### src/rtl/softmax_pkg.sv
// Shared types and constants for the softmax controller.
// Build option: define SOFTMAX_ARGMAX_EN to enable the argmax index output.
package softmax_pkg;

  localparam int NUM_CLASS_DEF = 7;
  localparam int FP_W          = 32;
  localparam int IDX_W         = 3;

  typedef enum logic [1:0] {
    IDLE  = 2'd0,
    ISSUE = 2'd1,
    WAIT  = 2'd2,
    DRAIN = 2'd3
  } state_e;

  // One frame of FP32 logits at the default class count, class k in element k.
  typedef logic [NUM_CLASS_DEF-1:0][FP_W-1:0] logit_vec_t;

endpackage

### src/rtl/softmax_ctrl_if.sv
// Handshake bundle between the softmax controller, the upstream logit
// source, the external softmax datapath and the downstream consumer.
interface softmax_ctrl_if
  import softmax_pkg::*;
#(
  parameter int NUM_CLASS = NUM_CLASS_DEF
) ();

  // upstream logit stream
  logic                      in_valid;
  logic                      in_ready;
  logic [FP_W-1:0]           in_data;
  logic                      in_last;
  // softmax datapath
  logic                      sm_valid_in;
  logic [FP_W*NUM_CLASS-1:0] sm_logits;
  logic                      sm_valid_out;
  logic [FP_W*NUM_CLASS-1:0] sm_probs;
  // downstream probability stream
  logic                      out_valid;
  logic                      out_ready;
  logic [FP_W-1:0]           out_data;
  logic [IDX_W-1:0]          out_idx;
  logic                      out_last;

  // controller side
  modport slave (
    input  in_valid, in_data, in_last, sm_valid_out, sm_probs, out_ready,
    output in_ready, sm_valid_in, sm_logits, out_valid, out_data, out_idx, out_last
  );

  // environment side (source, datapath, sink)
  modport master (
    output in_valid, in_data, in_last, sm_valid_out, sm_probs, out_ready,
    input  in_ready, sm_valid_in, sm_logits, out_valid, out_data, out_idx, out_last
  );

endinterface

### src/rtl/softmax_argmax.sv
// Combinational argmax over packed FP32 probabilities. Only the magnitude
// bits [30:0] are compared; ties resolve to the lowest class index.
// Instantiated by softmax_ctrl only when SOFTMAX_ARGMAX_EN is defined.
module softmax_argmax
  import softmax_pkg::*;
#(
  parameter int NUM_CLASS = NUM_CLASS_DEF
) (
  input  logic [FP_W*NUM_CLASS-1:0] probs_i,
  output logic [IDX_W-1:0]          best_idx_o
);

  // pad the leaf count to a power of two so the tree is balanced
  localparam int LEAVES = (NUM_CLASS > 1) ? (1 << $clog2(NUM_CLASS)) : 1;

  logic [FP_W-2:0]  leaf_val [LEAVES];
  logic             leaf_vld [LEAVES];
  logic [NUM_CLASS-1:0] sign_bits;
  logic             unused_sign_bits;

  genvar gi;
  generate
    for (gi = 0; gi < LEAVES; gi++) begin : g_leaf
      if (gi < NUM_CLASS) begin : g_real
        assign leaf_val[gi]  = probs_i[FP_W*gi +: FP_W-1];
        assign leaf_vld[gi]  = 1'b1;
        assign sign_bits[gi] = probs_i[FP_W*gi + FP_W-1];
      end else begin : g_pad
        assign leaf_val[gi] = '0;
        assign leaf_vld[gi] = 1'b0;
      end
    end
  endgenerate

  // probabilities are never negative, so the sign bits carry no information
  assign unused_sign_bits = ^sign_bits;

  logic [FP_W-2:0]  node_val [LEAVES];
  logic [IDX_W-1:0] node_idx [LEAVES];
  logic             node_vld [LEAVES];

  // pairwise reduction: the left node always holds the lower indices, so the
  // right one wins only when strictly larger
  always_comb begin
    for (int i = 0; i < LEAVES; i++) begin
      node_val[i] = leaf_val[i];
      node_vld[i] = leaf_vld[i];
      node_idx[i] = IDX_W'(i);
    end
    for (int s = 1; s < LEAVES; s = s * 2) begin
      for (int i = 0; i + s < LEAVES; i = i + 2 * s) begin
        if (node_vld[i+s] && (!node_vld[i] || (node_val[i+s] > node_val[i]))) begin
          node_val[i] = node_val[i+s];
          node_idx[i] = node_idx[i+s];
          node_vld[i] = 1'b1;
        end
      end
    end
    best_idx_o = node_idx[0];
  end

endmodule

### src/rtl/softmax_ctrl.sv
// Frame controller around an external softmax datapath: collects NUM_CLASS
// logits, issues them, waits (bounded) for the probabilities and streams
// them out one class per transfer.
// Build option: SOFTMAX_ARGMAX_EN adds a registered argmax on best_idx;
// without it best_idx is tied to zero.
module softmax_ctrl
  import softmax_pkg::*;
#(
  parameter int NUM_CLASS = NUM_CLASS_DEF,
  parameter int TIMEOUT   = 1024
) (
  input  logic               clk,
  input  logic               rst,
  softmax_ctrl_if.slave      bus,
  output logic [IDX_W-1:0]   best_idx,
  output logic               busy,
  output logic               err_frame,
  output logic               err_timeout
);

  localparam int               CNT_W    = (TIMEOUT > 2) ? $clog2(TIMEOUT) : 1;
  localparam logic [CNT_W-1:0] CNT_MAX  = CNT_W'(TIMEOUT - 1);
  localparam logic [IDX_W-1:0] LAST_IDX = IDX_W'(NUM_CLASS - 1);

  state_e                         state_q, state_d;
  logic [IDX_W-1:0]               wr_idx_q, wr_idx_d;
  logic [IDX_W-1:0]               rd_idx_q, rd_idx_d;
  logic [CNT_W-1:0]               cnt_q, cnt_d;
  logic [NUM_CLASS-1:0][FP_W-1:0] logits_q;
  logic [NUM_CLASS-1:0][FP_W-1:0] result_q;

  logic logit_we, capture;
  logic in_ready_c, sm_valid_in_c, out_valid_c, err_frame_c, err_timeout_c;

  // next-state and strobes; everything is forced low while rst is high so
  // an aborted frame never produces a stray pulse
  always_comb begin
    state_d       = state_q;
    wr_idx_d      = wr_idx_q;
    rd_idx_d      = rd_idx_q;
    cnt_d         = cnt_q;
    logit_we      = 1'b0;
    capture       = 1'b0;
    in_ready_c    = 1'b0;
    sm_valid_in_c = 1'b0;
    out_valid_c   = 1'b0;
    err_frame_c   = 1'b0;
    err_timeout_c = 1'b0;
    if (!rst) begin
      case (state_q)
        IDLE: begin
          in_ready_c = 1'b1;
          if (bus.in_valid) begin
            logit_we = 1'b1;
            if (wr_idx_q == LAST_IDX) begin
              // a full frame is issued even if in_last was missing
              err_frame_c = ~bus.in_last;
              wr_idx_d    = '0;
              state_d     = ISSUE;
            end else if (bus.in_last) begin
              err_frame_c = 1'b1;
              wr_idx_d    = '0;
            end else begin
              wr_idx_d = wr_idx_q + 1'b1;
            end
          end
        end
        ISSUE: begin
          sm_valid_in_c = 1'b1;
          cnt_d         = '0;
          state_d       = WAIT;
        end
        WAIT: begin
          // a result arriving on the last allowed cycle still counts
          if (bus.sm_valid_out) begin
            capture = 1'b1;
            state_d = DRAIN;
          end else if (cnt_q == CNT_MAX) begin
            err_timeout_c = 1'b1;
            state_d       = IDLE;
          end else begin
            cnt_d = cnt_q + 1'b1;
          end
        end
        DRAIN: begin
          out_valid_c = 1'b1;
          if (bus.out_ready) begin
            if (rd_idx_q == LAST_IDX) begin
              rd_idx_d = '0;
              state_d  = IDLE;
            end else begin
              rd_idx_d = rd_idx_q + 1'b1;
            end
          end
        end
        default: state_d = IDLE;
      endcase
    end
  end

  // state, indices and the logit/result storage
  always_ff @(posedge clk) begin
    if (rst) begin
      state_q  <= IDLE;
      wr_idx_q <= '0;
      rd_idx_q <= '0;
      cnt_q    <= '0;
      logits_q <= '0;
      result_q <= '0;
    end else begin
      state_q  <= state_d;
      wr_idx_q <= wr_idx_d;
      rd_idx_q <= rd_idx_d;
      cnt_q    <= cnt_d;
      if (logit_we) logits_q[wr_idx_q] <= bus.in_data;
      if (capture)  result_q <= bus.sm_probs;
    end
  end

  assign bus.in_ready    = in_ready_c;
  assign bus.sm_valid_in = sm_valid_in_c;
  assign bus.sm_logits   = logits_q;
  assign bus.out_valid   = out_valid_c;
  assign bus.out_data    = out_valid_c ? result_q[rd_idx_q] : '0;
  assign bus.out_idx     = rd_idx_q;
  assign bus.out_last    = out_valid_c && (rd_idx_q == LAST_IDX);
  assign busy            = !rst && (state_q != IDLE);
  assign err_frame       = err_frame_c;
  assign err_timeout     = err_timeout_c;

`ifdef SOFTMAX_ARGMAX_EN
  logic [IDX_W-1:0] argmax_idx;
  logic [IDX_W-1:0] best_idx_q;

  softmax_argmax #(.NUM_CLASS(NUM_CLASS)) u_argmax (
    .probs_i    (bus.sm_probs),
    .best_idx_o (argmax_idx)
  );

  // argmax is taken together with the result so it holds through DRAIN
  always_ff @(posedge clk) begin
    if (rst)          best_idx_q <= '0;
    else if (capture) best_idx_q <= argmax_idx;
  end

  assign best_idx = best_idx_q;
`else
  assign best_idx = '0;
`endif

endmodule
### src/flat_wrapper.sv
// flat-port wrapper written by rule: the top's interface ports become plain ports
module softmax_ctrl_flat import softmax_pkg::*;
#(
  parameter int NUM_CLASS = NUM_CLASS_DEF,
  parameter int TIMEOUT   = 1024
)
  (clk, rst, best_idx, busy, err_frame, err_timeout, bus_in_valid, bus_in_data, bus_in_last, bus_sm_valid_out, bus_sm_probs, bus_out_ready, bus_in_ready, bus_sm_valid_in, bus_sm_logits, bus_out_valid, bus_out_data, bus_out_idx, bus_out_last);
  softmax_ctrl_if #(.NUM_CLASS(NUM_CLASS)) bus_i ();
  input  logic clk;
  input  logic rst;
  output logic [IDX_W-1:0] best_idx;
  output logic busy;
  output logic err_frame;
  output logic err_timeout;
  input wire logic [$bits(bus_i.in_valid)-1:0] bus_in_valid;
  input wire logic [$bits(bus_i.in_data)-1:0] bus_in_data;
  input wire logic [$bits(bus_i.in_last)-1:0] bus_in_last;
  input wire logic [$bits(bus_i.sm_valid_out)-1:0] bus_sm_valid_out;
  input wire logic [$bits(bus_i.sm_probs)-1:0] bus_sm_probs;
  input wire logic [$bits(bus_i.out_ready)-1:0] bus_out_ready;
  output wire logic [$bits(bus_i.in_ready)-1:0] bus_in_ready;
  output wire logic [$bits(bus_i.sm_valid_in)-1:0] bus_sm_valid_in;
  output wire logic [$bits(bus_i.sm_logits)-1:0] bus_sm_logits;
  output wire logic [$bits(bus_i.out_valid)-1:0] bus_out_valid;
  output wire logic [$bits(bus_i.out_data)-1:0] bus_out_data;
  output wire logic [$bits(bus_i.out_idx)-1:0] bus_out_idx;
  output wire logic [$bits(bus_i.out_last)-1:0] bus_out_last;
  assign bus_i.in_valid = bus_in_valid;
  assign bus_i.in_data = bus_in_data;
  assign bus_i.in_last = bus_in_last;
  assign bus_i.sm_valid_out = bus_sm_valid_out;
  assign bus_i.sm_probs = bus_sm_probs;
  assign bus_i.out_ready = bus_out_ready;
  assign bus_in_ready = bus_i.in_ready;
  assign bus_sm_valid_in = bus_i.sm_valid_in;
  assign bus_sm_logits = bus_i.sm_logits;
  assign bus_out_valid = bus_i.out_valid;
  assign bus_out_data = bus_i.out_data;
  assign bus_out_idx = bus_i.out_idx;
  assign bus_out_last = bus_i.out_last;
  softmax_ctrl #(.NUM_CLASS(NUM_CLASS), .TIMEOUT(TIMEOUT)) u_core (.clk(clk), .rst(rst), .bus(bus_i), .best_idx(best_idx), .busy(busy), .err_frame(err_frame), .err_timeout(err_timeout));
endmodule
### config.mk
export PLATFORM = asap7
export DESIGN_NAME = softmax_ctrl_flat
export DESIGN_NICKNAME = d
export VERILOG_FILES = /design/src/rtl/softmax_pkg.sv /design/src/rtl/softmax_ctrl_if.sv /design/src/rtl/softmax_argmax.sv /design/src/rtl/softmax_ctrl.sv /design/src/flat_wrapper.sv
export SDC_FILE = /design/constraint.sdc
export NUM_CORES = 1
export LEC_CHECK = 0
export BUFFER_PORTS_ARGS = -buffer_cell BUFx2_ASAP7_75t_R
export CAP_MARGIN = 30
export CORE_MARGIN = 1.5
export CORE_UTILIZATION = 60
export CORNER = TC
export CTS_CLUSTER_SIZE = 16
export DETAILED_ROUTE_END_ITERATION = 8
export PLACE_DENSITY = 0.86
export REMOVE_ABC_BUFFERS = 1
export SETUP_SLACK_MARGIN = 10.0
export SLEW_MARGIN = 20
export SYNTH_ARGS = -nofsm -noshare
export SYNTH_HDL_FRONTEND = slang
export SYNTH_HIERARCHICAL = 1
export SYNTH_MINIMUM_KEEP_SIZE = 0
export SYNTH_SLANG_ARGS = --single-unit
### constraint.sdc
# times in ps, capacitances in fF
create_clock -name clk -period 399 [get_ports clk]
set_input_delay 19.95 -clock clk [delete_from_list [all_inputs] [get_ports clk]]
set_output_delay 19.95 -clock clk [all_outputs]
set_load 2 [all_outputs]
# Yosys cells after proc, flatten, opt, wreduce, memory -nomap -nowiden
# Cells that the tools add are included.
[word_totals]
regBits = 466
elab_cells = 89
inputBits = 262
output_inout_bits = 269
[op_classes]
bitwise_logic = 1
reduce_logical = 11
add_sub_neg = 3
eq_ne = 13
muxes = 40
n_lt_le_gt_ge = 3
[op_table]
columns = ["operator", "count"]
rows = [
  ["224-bit bitwise mux", 1],
  ["32-bit binary-select mux with 3-bit select", 1],
  ["32-bit demux with 3-bit select", 1],
  ["32-bit 2-to-1 mux", 3],
  ["1-bit 2-to-1 mux", 21],
  ["10-bit 2-to-1 mux", 2],
  ["10-bit case mux with 2 select lines", 1],
  ["2-bit 2-to-1 mux", 6],
  ["10-bit by 1-bit adder with 10-bit output (second input constant)", 1],
  ["10-bit == test (second input constant)", 1],
  ["3-bit 2-to-1 mux", 3],
  ["3-bit by 4-bit less-than comparator with 1-bit output (second input constant)", 2],
  ["2-bit inequality test (second input constant)", 4],
  ["2-bit case mux with 4 select lines", 1],
  ["3-bit by 1-bit adder with 3-bit output (second input constant)", 2],
  ["3-bit == test (second input constant)", 2],
  ["5-bit AND reduction", 1],
  ["2-bit == test (second input constant)", 2],
  ["2-bit by 1-bit inequality test with 1-bit output (second input constant)", 2],
  ["2-bit AND reduction", 2],
  ["2-bit nonzero test", 2],
  ["3-bit by 1-bit greater-or-equal comparator with 1-bit output (second input constant)", 1],
  ["1-bit logical AND", 3],
  ["3-bit by 2-bit inequality test with 1-bit output (second input constant)", 1],
  ["other kinds (5)", 5],
]

# Logic depth before layout (Yosys ltp)
# Gate-level depths: netlist of run 1.
[logic_depth]
ltp_word = 5
depth_mapped = 7
depth_no_buf = 4

# Worst setup path after synthesis of run 1
# OpenSTA, ideal clock, no wires.
[synth_path]
kind = "register to register"
from = "register u_core.state_q[1]"
to = "register u_core/result_q[119] in the netlist's numbering"
stages_incl_launch_ff = 7
period_less_slack_ps = 267.2
n_path_buf = 3
t_arrival_ps = 247.1
t_required_ps = 378.9
slack_ps = 131.8
setup_ps = 20.1
path_cell_list = "DFFHQNx1 > BUFx4f > INVx1 > AND3x1 > BUFx3 > BUFx2 > OA211x2"
[synth_via]
elab_chain_cells = 3
[synth_lines]
columns = ["element", "line_no", "rtl"]
rows = [
  ["start, declared", "softmax_ctrl.sv:25", "state_e state_q, state_d;"],
  ["start signal, assigned", "softmax_ctrl.sv:111", "state_q <= state_d;"],
  ["2-bit == test", "softmax_ctrl.sv:50", "case (state_q)"],
  ["1-bit 2-to-1 mux", "softmax_ctrl.sv:50", ""],
  ["1-bit 2-to-1 mux", "softmax_ctrl.sv:49", "if (!rst) begin"],
  ["end signal, assigned", "softmax_ctrl.sv:116", "if (capture) result_q <= bus.sm_probs;"],
  ["end, declared", "softmax_ctrl.sv:30", "logic [NUM_CLASS-1:0][FP_W-1:0] result_q;"],
]
# No other way between the ends.
# A chain may end at the register's enable or synchronous reset.

# Worst setup path after layout of run 1
[layout_path]
from = "register u_core.rd_idx_q[1], in the netlist u_core/bus.out_idx[1]"
to = "output bus_out_data[23]"
[layout_via]
elab_chain_cells = 3
[layout_lines]
columns = ["element", "line_no", "rtl"]
rows = [
  ["start, declared", "softmax_ctrl.sv:27", "logic [IDX_W-1:0] rd_idx_q, rd_idx_d;"],
  ["start signal, assigned", "softmax_ctrl.sv:113", "rd_idx_q <= rd_idx_d;"],
  ["32-bit binary-select mux with 3-bit select", "softmax_ctrl.sv:124", "assign bus.out_data = out_valid_c ? result_q[rd_idx_q] : '0;"],
  ["32-bit 2-to-1 mux (not written as such)", "softmax_ctrl.sv:124", ""],
  ["32-bit 2-to-1 mux", "softmax_ctrl.sv:124", ""],
  ["end, declared", "flat_wrapper.sv:25", "output wire logic [$bits(bus_i.out_data)-1:0] bus_out_data;"],
]
# No other way between the ends. The select of a mux whose other input is x is not followed.

==> run_results.csv, run 1 <==
group,metric,value,unit
run_status,failed_checks,"negative setup slack",
layout,nets,3629,
worst_hold_path,hp-class,"input port to flip-flop",
power,pwr-share-clk,0.404,
floorplanning,num_rows,82,
logic_synthesis,ys_seq_elements,466,
route,drt_iter0_drc,1053,
logic_synthesis,syn_inst,2306,
sta,max_freq,2460,MHz
route,wl_per_cell,2.91,microns
power,vdd_drop_max,0.00424,V
critical_path,cp_common_cell,"OA211x2",
clocking,clk_latency,90,ps
route,m2_length,3060,microns
power,power.total,2770,uW
power,power.switching,620,uW
clocking,cts_buffers,35,
sta,tightest_slew,217,ps
place,place_hpwl,5270,microns
sta,rsz0062_at_grt,"true",
route,wl_m4,1850,microns
place,gp_congestion,0.566,
power,leakagePower,0.432,uW
power,p_int,2150,uW
critical_path,cp_cell_sequence,"BUFx12f > BUFx10 > NAND2x1 > OA211x2 > OR3x1 > OA211x2 > BUFx2",
sta,min_period,407,ps
route,via_per_inst,8.14,
critical_path,cp_max_fo,12,
place,dp_slack,81.1,ps
clocking,cts-root-buf,"BUFx8",
floorplanning,coreArea,493,sq um
sta,skew,7.14,ps
layout,drive_above_1_share,0.577,
logic_synthesis,synth_warnings,33,
route,routed.top_layer,"M6",
run_status,outcome,"finished, violations left",
sta,slew_violations,0,
critical_path,end_kind,"output pin",
clocking,cts_buffer_depth,3,
power,pwr_density_cell,7020,nW/um^2
layout,syn_to_final_growth,32.2,%
global_routing,grt_start_max_net_pins,251,
floorplanning,die-area,640,sq um
logic_synthesis,syn_area,298,sq um
sta,setup_ws,-8.16,ps
sta,report.final.hold_viol_count,0,
power,power_frac_comb,0.084,
logic_synthesis,ys_types,34,
critical_path,required,379,ps
global_routing,grt_usage,0.165,
global_routing,grt_overflow,0,
route,drc,0,
floorplanning,dieHeight,25.3,microns
logic_synthesis,async_reset_ff_frac,0,
floorplanning,die_w,25.3,microns
sta,relSlewSlack,0.321,
critical_path,crit_arrival,387,ps
clocking,cts.sinks,466,
power,p_sw_frac,0.224,
sta,setup_violations,14,
global_routing,grt_pass1_vias,24800,
logic_synthesis,seq_area_frac_synth,0.455,
route,vias,28800,
sta,tns,-40.9,ps
place,portBuffers,527,
sta,timing.hold.ws,1.48,ps
route,drt.antenna.violating_nets,0,
route,m3_length,4780,microns
floorplanning,initial_core_util,0.606,
sta,fin_crit_sh,1.02,
route,routed_wl,10300,microns
power,p_seq_frac,0.512,
clocking,h-tree-depth,2,
run,maxCapViolCount,0,
floorplanning,pin_count,531,
route,drtPass1Iterations,5,
clocking,path_clk_slew,14,ps
critical_path,worst_setup_path_start_kind,"flip-flop",
global_routing,grt_first_pass_wirelength,13800,microns
critical_path,slowest_stage,"DFFHQNx3",
logic_synthesis,avgSynthCellArea,0.129,sq um
clocking,cts_tree,"built",
logic_synthesis,synthFlopType,"DFFHQNx1",
critical_path,setup.worst_path.class,"flip-flop to output pin",
critical_path,max_stage_delay,71,ps
layout,insertedDiodeCount,0,
## final cells by class
class / count / area (sq um)
timing repair buffer: 1226 / 94.5
sequential: 466 / 136
fill: 1611 / 98.0
multi-input combinational: 1289 / 132
tap: 164 / 4.78
inverter: 346 / 15.3
tie: 3 / 0.131
clock inverter: 1 / 0.379
clock buffer: 43 / 11.6
## power by group through the flow
stage,registers [uW],logic (uW),clock network (uW)
after floorplan,1460,58.8,0
after global placement,1460,136,0
after detailed placement,1460,136,0
after CTS,1420,211,1100
after global routing,1420,238,1150
final,1420,232,1120
## final timing paths
path	depth (start not counted)	startpoint	slack (ps)	to
worst max-delay path	7	u_core/bus.out_idx[1]	-8	bus_out_data[23]
worst min-delay path	4	bus_sm_probs[126]	1	u_core/result_q[126]
worst max register to register	7	u_core/state_q[1]	59	u_core/result_q[213]
worst min register to register	1	u_core/cnt_q[9]	63	u_core/cnt_q[9]
## layout by cell type, fill, tap and decap left out, types with 9 or more instances in the layout
| cell | netlist | routed |
|---|---|---|
| BUFx2 | 169 | 1158 |
| OA211x2 | 546 | 546 |
| NAND2x1 | 482 | 481 |
| DFFHQNx1 | 466 | 464 |
| INVx1 | 344 | 342 |
| OR2x2 | 98 | 98 |
| OR3x1 | 43 | 43 |
| AO32x1 | 37 | 37 |
| BUFx16f | 0 | 35 |
| BUFx3 | 31 | 35 |
| BUFx6f | 2 | 20 |
| AND3x1 | 12 | 12 |
| OR4x1 | 9 | 9 |
## per-layer routing
metal / up-vias / global-route usage
M1: 9859 / -
M2: 14400 / 0.364
M3: 3908 / 0.328
M4: 651 / 0.0674
M5: 8 / 0.0503
M6: 0 / 0.000862
M7: - / 0
## sequential cells by signal (all words and copies together), names as in the netlist
register	count
u_core/bus.sm_logits	224
u_core/result_q	224
u_core/cnt_q	10
u_core/bus.out_idx	3
u_core/wr_idx_q	3
u_core/state_q	2
## Yosys cell counts (3+ instances only)
cell type | instances | share of area
OR4x1 | 9 | 0.0031
OR5x1 | 8 | 0.0031
OA211x2 | 546 | 0.21
INVx1 | 344 | 0.050
AO21x1 | 5 | 0.0015
AND4x1 | 3 | 0.0010
BUFx2 | 169 | 0.041
NOR2x1 | 9 | 0.0026
AO221x1 | 3 | 0.0015
DFFHQNx1 | 466 | 0.46
OR3x1 | 43 | 0.013
AND3x1 | 12 | 0.0035
BUFx3 | 31 | 0.0091
AND2x2 | 7 | 0.0021
AOI21x1 | 3 | 0.0012
AO32x1 | 37 | 0.014
OA21x2 | 7 | 0.0024
NAND2x1 | 482 | 0.14
OR2x2 | 98 | 0.029
AO222x2 | 5 | 0.0029
## worst max-delay path: cells and delay by family, from the launching register on
kind                   cells  cell delay [ps]
flip-flops                 1               71
buffers and inverters      3               87
AND/OR/NAND/NOR            2               45
AO/OA/AOI/OAI              2               78
## logic make-up after synthesis
| family | after synthesis | share of synthesized area |
|---|---|---|
| other | 1 | 0.000147 |
| buffers and inverters | 550 | 0.103 |
| XOR/XNOR | 2 | 0.00107 |
| flip-flops | 466 | 0.455 |
| AND/OR/NAND/NOR | 675 | 0.200 |
| AO/OA/AOI/OAI | 612 | 0.241 |
## through the flow
stage | cell area (sq um) | std cells | utilization
2_1_floorplan | 283 | 2104 | -
3_3_place_gp | 332 | 2843 | 0.673
3_5_place_dp | 332 | 2843 | 0.673
4_1_cts | 387 | 3469 | 0.785
5_1_grt | 395 | 3538 | 0.801
6_report | 395 | 3538 | 0.801
## repair_timing
item / in CTS / in global routing
hold buffers: 579 / 54
setup buffers: 3 / 7
setup endpoints to repair: 33 / 32
pin swaps: 0 / 12
resized for setup: 9 / 41
gates cloned: 0 / 6
endpoints found under the hold margin: 459 / 38
(Power assumes the default switching activity.)
==> run 2, diff against run 1 <==
--- a/config.mk
+++ b/config.mk
@@ -8,11 +8,11 @@
 export BUFFER_PORTS_ARGS = -buffer_cell BUFx2_ASAP7_75t_R
 export CAP_MARGIN = 30
 export CORE_MARGIN = 1.5
-export CORE_UTILIZATION = 60
+export CORE_UTILIZATION = 55
 export CORNER = TC
 export CTS_CLUSTER_SIZE = 16
 export DETAILED_ROUTE_END_ITERATION = 8
-export PLACE_DENSITY = 0.86
+export PLACE_DENSITY = 0.8
 export REMOVE_ABC_BUFFERS = 1
 export SETUP_SLACK_MARGIN = 10.0
 export SLEW_MARGIN = 20
==> constraint.sdc (replaced) <==
# times in ps, capacitances in fF
create_clock -name clk -period 400 [get_ports clk]
set_input_delay 20 -clock clk [delete_from_list [all_inputs] [get_ports clk]]
set_output_delay 20 -clock clk [all_outputs]
set_load 2 [all_outputs]
==> run_results.csv, run 2 (synthesis gave the netlist of run 1 again) <==
group,metric,value,unit
sta,slew_violations,34,
critical_path,end_kind,"flip-flop",
clocking,cts-root-buf,"BUFx8",
global_routing,grt_first_pass_wirelength,13200,microns
global_routing,grt_pass1_vias,24000,
power,power.total,2720,uW
critical_path,ff2ff_setup_slack,21,ps
worst_hold_path,hold_depth,4,
route,drtPass1Iterations,4,
clocking,cts_buffer_depth,3,
route,drt.antenna.violating_nets,0,
global_routing,grt_usage,0.145,
sta,setup_ws,-89.1,ps
sta,skew,8.05,ps
place,dp.cells,2841,
layout,postLayoutCoreUtil,0.739,
power,pwr_density_cell,6900,nW/um^2
worst_hold_path,hold_path.startpoint,"bus_sm_probs[167]",
floorplanning,num_rows,85,
critical_path,reg2reg_to,"u_core/result_q[176]",
critical_path,cp_top_family,"buffers and inverters",
critical_path,reg2reg_depth,5,
clocking,path_clk_slew,14,ps
clocking,clk_latency,90,ps
floorplanning,pin_count,531,
layout,layout_commonest_cell,"BUFx2",
critical_path,max_stage_delay,107,ps
clocking,cts_tree,"built",
layout,drive_above_1_share,0.577,
route,drc,0,
route,via_per_inst,7.71,
floorplanning,dieHeight,26.3,microns
sta,min_period,489,ps
global_routing,grt_overflow,0,
critical_path,r2r_start,"u_core/state_q[1]",
sta,tns,-6353,ps
critical_path,path_buf_inv,7,
critical_path,setup.worst_path.class,"input port to flip-flop",
sta,fin_crit_sh,1.22,
layout,final_cell_mix,"BUFx2 (1,170), OA211x2 (546), NAND2x1 (482), DFFHQNx1 (462), INVx1 (343)",
place,place_hpwl,5150,microns
run_status,outcome,"finished, violations left",
sta,setup_violations,135,
layout,insertedDiodeCount,0,
place,portBuffers,527,
sta,relSlewSlack,-0.0260,
layout,syn_to_final_growth,32.2,%
sta,report.final.hold_viol_count,0,
floorplanning,die_w,26.3,microns
sta,tightest_slew,328,ps
floorplanning,die-area,691,sq um
clocking,cts_buffers,35,
sta,rsz0062_at_grt,"true",
critical_path,required,482,ps
run,maxCapViolCount,0,
power,leakagePower,0.431,uW
critical_path,crit_arrival,571,ps
route,wl_per_cell,2.63,microns
floorplanning,coreArea,534,sq um
sta,max_freq,2040,MHz
critical_path,worst_setup_path_start_kind,"input port",
worst_hold_path,min_to,"u_core/result_q[167]",
clocking,h-tree-depth,2,
power,vdd_drop_max,0.00374,V
run_status,failed_checks,"max-slew violations, negative setup slack",
floorplanning,initial_core_util,0.559,
critical_path,cp_max_fo,164,
route,routed_wl,9340,microns
clocking,cts.sinks,466,
layout,instances_no_fill,3547,
layout,nets,3634,
place,gp_congestion,0.573,
route,drt_iter0_drc,1057,
worst_hold_path,hp-class,"input port to flip-flop",
critical_path,cp_cell_sequence,"BUFx2 > BUFx2 > INVx4 > BUFx24 > BUFx24 > BUFx24 > OA211x2 > BUFx2",
route,vias,27300,
global_routing,grt_start_max_net_pins,467,
critical_path,slowest_stage,"OA211x2",
run 2: through the flow:
stage / area [sq um] / hold WS (ps) / worst slack (ps)
global route: 395 / -1.55 / -25.3
global placement: 331 / 55.7 / 59.9
CTS: 387 / -18.3 / 10.2
finish: 395 / 3.00 / -89.1
floorplan: 283 / 14.7 / -940
detailed placement: 331 / 55.9 / 55.3
run 2: where the power goes:
group / internal [uW] / total, uW / switching [uW]
clock network: 573 / 1070 / 501
logic: 132 / 231 / 99.3
registers: 1410 / 1420 / 9.12
total: 2110 / 2720 / 609
run 2: worst min-delay path: cells and delay by family:
family          cells  cell delay [ps]
simple gates        1               18
buf+inv             2               31
compound gates      1               22
run 2: timing repair:
action                                 4_1_cts  5_1_grt
gates cloned                                 2        5
resized for setup                           23       17
pin swaps                                    3       12
hold buffers                               578       61
setup endpoints to repair                   34      145
setup buffers                                3       13
endpoints found under the hold margin      458       38
run 2: worst max-delay path by stage:
stage / to / depth (start not counted) / from / slack (ps)
floorplan: u_core/result_q[100] / 4 / u_core/state_q[0] / -940
global placement: u_core/bus.sm_logits[49] / 5 / u_core/state_q[1] / 60
detailed placement: u_core/bus.sm_logits[51] / 5 / u_core/state_q[1] / 55
CTS: bus_out_data[6] / 5 / u_core/bus.out_idx[0] / 10
global route: u_core/result_q[45] / 8 / rst / -25
finish: u_core/result_q[13] / 8 / rst / -89
run 2: layout make-up:
type                            count  area [sq um]
Multi-Input combinational cell   1290           132
Clock buffer                       40          10.9
Fill cell                        2106           140
Sequential cell                   466           136
Clock inverter                      2         0.525
Tie cell                            3         0.131
Inverter                          346          15.2
Timing Repair Buffer             1230          94.8
Tap cell                          170          4.96
run 2: per-layer routing:
| metal | track usage | up-vias | wire (microns) |
|---|---|---|---|
| M7 | 0 | - | 0 |
| M6 | 0 | 0 | 0 |
| M5 | 0.0364 | 0 | 403 |
| M4 | 0.0580 | 420 | 1430 |
| M3 | 0.285 | 2975 | 4450 |
| M2 | 0.327 | 14100 | 3070 |
| M1 | - | 9868 | - |
==> run 3, diff against run 2 <==
==> constraint.sdc (replaced) <==
# times in ps, capacitances in fF
create_clock -name clk -period 400 [get_ports clk]
set_input_delay 60 -clock clk [delete_from_list [all_inputs] [get_ports clk]]
set_output_delay 60 -clock clk [all_outputs]
set_load 2 [all_outputs]
==> run_results.csv, run 3 (synthesis gave the netlist of run 1 again) <==
group,metric,value,unit
global_routing,grt_usage,0.131,
critical_path,reg2reg_to,"u_core/bus.sm_logits[64]",
floorplanning,die_w,26.3,microns
critical_path,r2r_start,"u_core/state_q[0]",
layout,final_cell_mix,"BUFx2 (617), OA211x2 (546), NAND2x1 (478), DFFHQNx1 (464), INVx1 (342)",
global_routing,grt_start_max_net_pins,192,
layout,insertedDiodeCount,0,
critical_path,crit_arrival,359,ps
critical_path,worst_setup_path_start_kind,"flip-flop",
critical_path,ff2ff_setup_slack,22,ps
route,drt_iter0_drc,872,
place,gp_congestion,0.594,
critical_path,reg2reg_depth,6,
floorplanning,dieHeight,26.3,microns
critical_path,path_buf_inv,3,
layout,layout_commonest_cell,"BUFx2",
critical_path,max_stage_delay,74,ps
route,routed_wl,8130,microns
power,power.total,2640,uW
critical_path,cp_max_fo,21,
clocking,clk_latency,91,ps
sta,tns,-490,ps
critical_path,end_kind,"output pin",
place,post_dp_cell_area,333,sq um
sta,tightest_slew,267,ps
clocking,cts_buffers,35,
layout,postLayoutCoreUtil,0.675,
clocking,path_clk_slew,14,ps
clocking,h-tree-depth,2,
global_routing,grt_overflow,0,
run_status,outcome,"finished, violations left",
sta,slew_violations,0,
global_routing,grt_pass1_vias,21100,
floorplanning,num_rows,85,
clocking,cts-root-buf,"BUFx8",
critical_path,critPathLaunch,"u_core/bus.out_idx[1]",
place,portBuffers,527,
sta,min_period,419,ps
route,drt.antenna.violating_nets,0,
layout,stdcell_area,360,sq um
sta,fin_crit_sh,1.05,
global_routing,gr-usage-m2,0.313,
run,maxCapViolCount,0,
worst_hold_path,hp-class,"input port to flip-flop",
floorplanning,initial_core_util,0.559,
run_status,failed_checks,"negative setup slack",
critical_path,cp_top_family,"compound AO/OA/AOI/OAI gates",
route,wl_per_cell,2.68,microns
route,via_per_inst,7.88,
clocking,cts.sinks,466,
global_routing,grt_busiest_layer,"M2",
critical_path,slowest_stage,"DFFHQNx3",
sta,relSlewSlack,0.164,
floorplanning,die-area,691,sq um
critical_path,crit_cells,7,
sta,setup_violations,32,
sta,report.final.hold_viol_count,0,
sta,skew,8.74,ps
place,dp_slack,64.0,ps
sta,rsz0062_at_grt,"true",
clocking,cts_buffer_depth,3,
critical_path,endpoint,"bus_out_data[14]",
route,drc,0,
global_routing,m4_usage,0.0610,
floorplanning,pin_count,531,
layout,nets,3119,
sta,setup_ws,-19.0,ps
place,place_hpwl,5370,microns
power,vdd_drop_max,0.00351,V
route,vias,23900,
clocking,cts_tree,"built",
critical_path,required,340,ps
power,pwr_density_cell,7340,nW/um^2
sta,max_freq,2390,MHz
layout,syn_to_final_growth,20.8,%
floorplanning,coreArea,534,sq um
global_routing,use_m3,0.234,
layout,drive_above_1_share,0.503,
critical_path,cp_cell_sequence,"BUFx12f > BUFx12f > NAND2x1 > OA211x2 > OR3x1 > OA211x2 > BUFx6f",
global_routing,grt_first_pass_wirelength,11900,microns
route,drtPass1Iterations,5,
power,leakagePower,0.401,uW
critical_path,setup.worst_path.class,"flip-flop to output pin",
[run 3: cell types whose count changed in the layout (fill, tap and decap cells not counted), moves of 2 or more]
| cell | before | now |
|---|---|---|
| BUFx2 | 1170 | 617 |
| BUFx10 | 4 | 6 |
| BUFx16f | 34 | 32 |
| DFFHQNx1 | 462 | 464 |
| NAND2x2 | 0 | 4 |
| BUFx6f | 11 | 46 |
| BUFx12f | 5 | 10 |
| NAND2x1 | 482 | 478 |
| DFFHQNx2 | 3 | 1 |
[run 3: power breakdown]
group | internal, uW | switching (uW)
sequential | 1410 | 8.96
combinational | 82.2 | 79.2
clock | 573 | 494
[run 3: worst min-delay path by stage]
stage	start	endpoint	depth (start not counted)
after CTS	bus_sm_probs[10]	u_core/result_q[10]	2
after detailed placement	u_core/cnt_q[9]	u_core/cnt_q[9]	1
after global placement	u_core/cnt_q[9]	u_core/cnt_q[9]	1
final	bus_sm_probs[60]	u_core/result_q[60]	2
after floorplan	rst	u_core/wr_idx_q[1]	1
after global routing	bus_sm_probs[62]	u_core/result_q[62]	2
[run 3: metal layers]
layer,share of wire,wire [microns]
M7,0.0017,14
M3,0.44,3570
M5,0.045,362
M6,0.00049,4
M2,0.36,2890
M4,0.16,1290
[run 3: stage by stage]
stage,hold WS [ps],instances
3_3_place_gp,62.3,2856
5_1_grt,0.0372,3032
6_report,3.86,3032
2_1_floorplan,54.7,2104
4_1_cts,0.128,2983
3_5_place_dp,61.4,2856
[run 3: final cells by class]
cell class,count,area [sq um]
tie cells,3,0.131
repair buffers,716,60.5
fillers,2496,174
clock buffers,40,10.9
multi-input cells,1289,132
well taps,170,4.96
clock inverters,2,0.525
flip-flops and latches,466,136
inverters,346,15.2
[run 3: what timing repair did]
action / in CTS / in global routing
setup endpoints to repair: 34 / 34
resized for setup: 77 / 28
setup buffers: 8 / 2
gates cloned: 4 / 7
hold buffers: 73 / 37
pin swaps: 4 / 6
hold endpoints to repair: 73 / 37
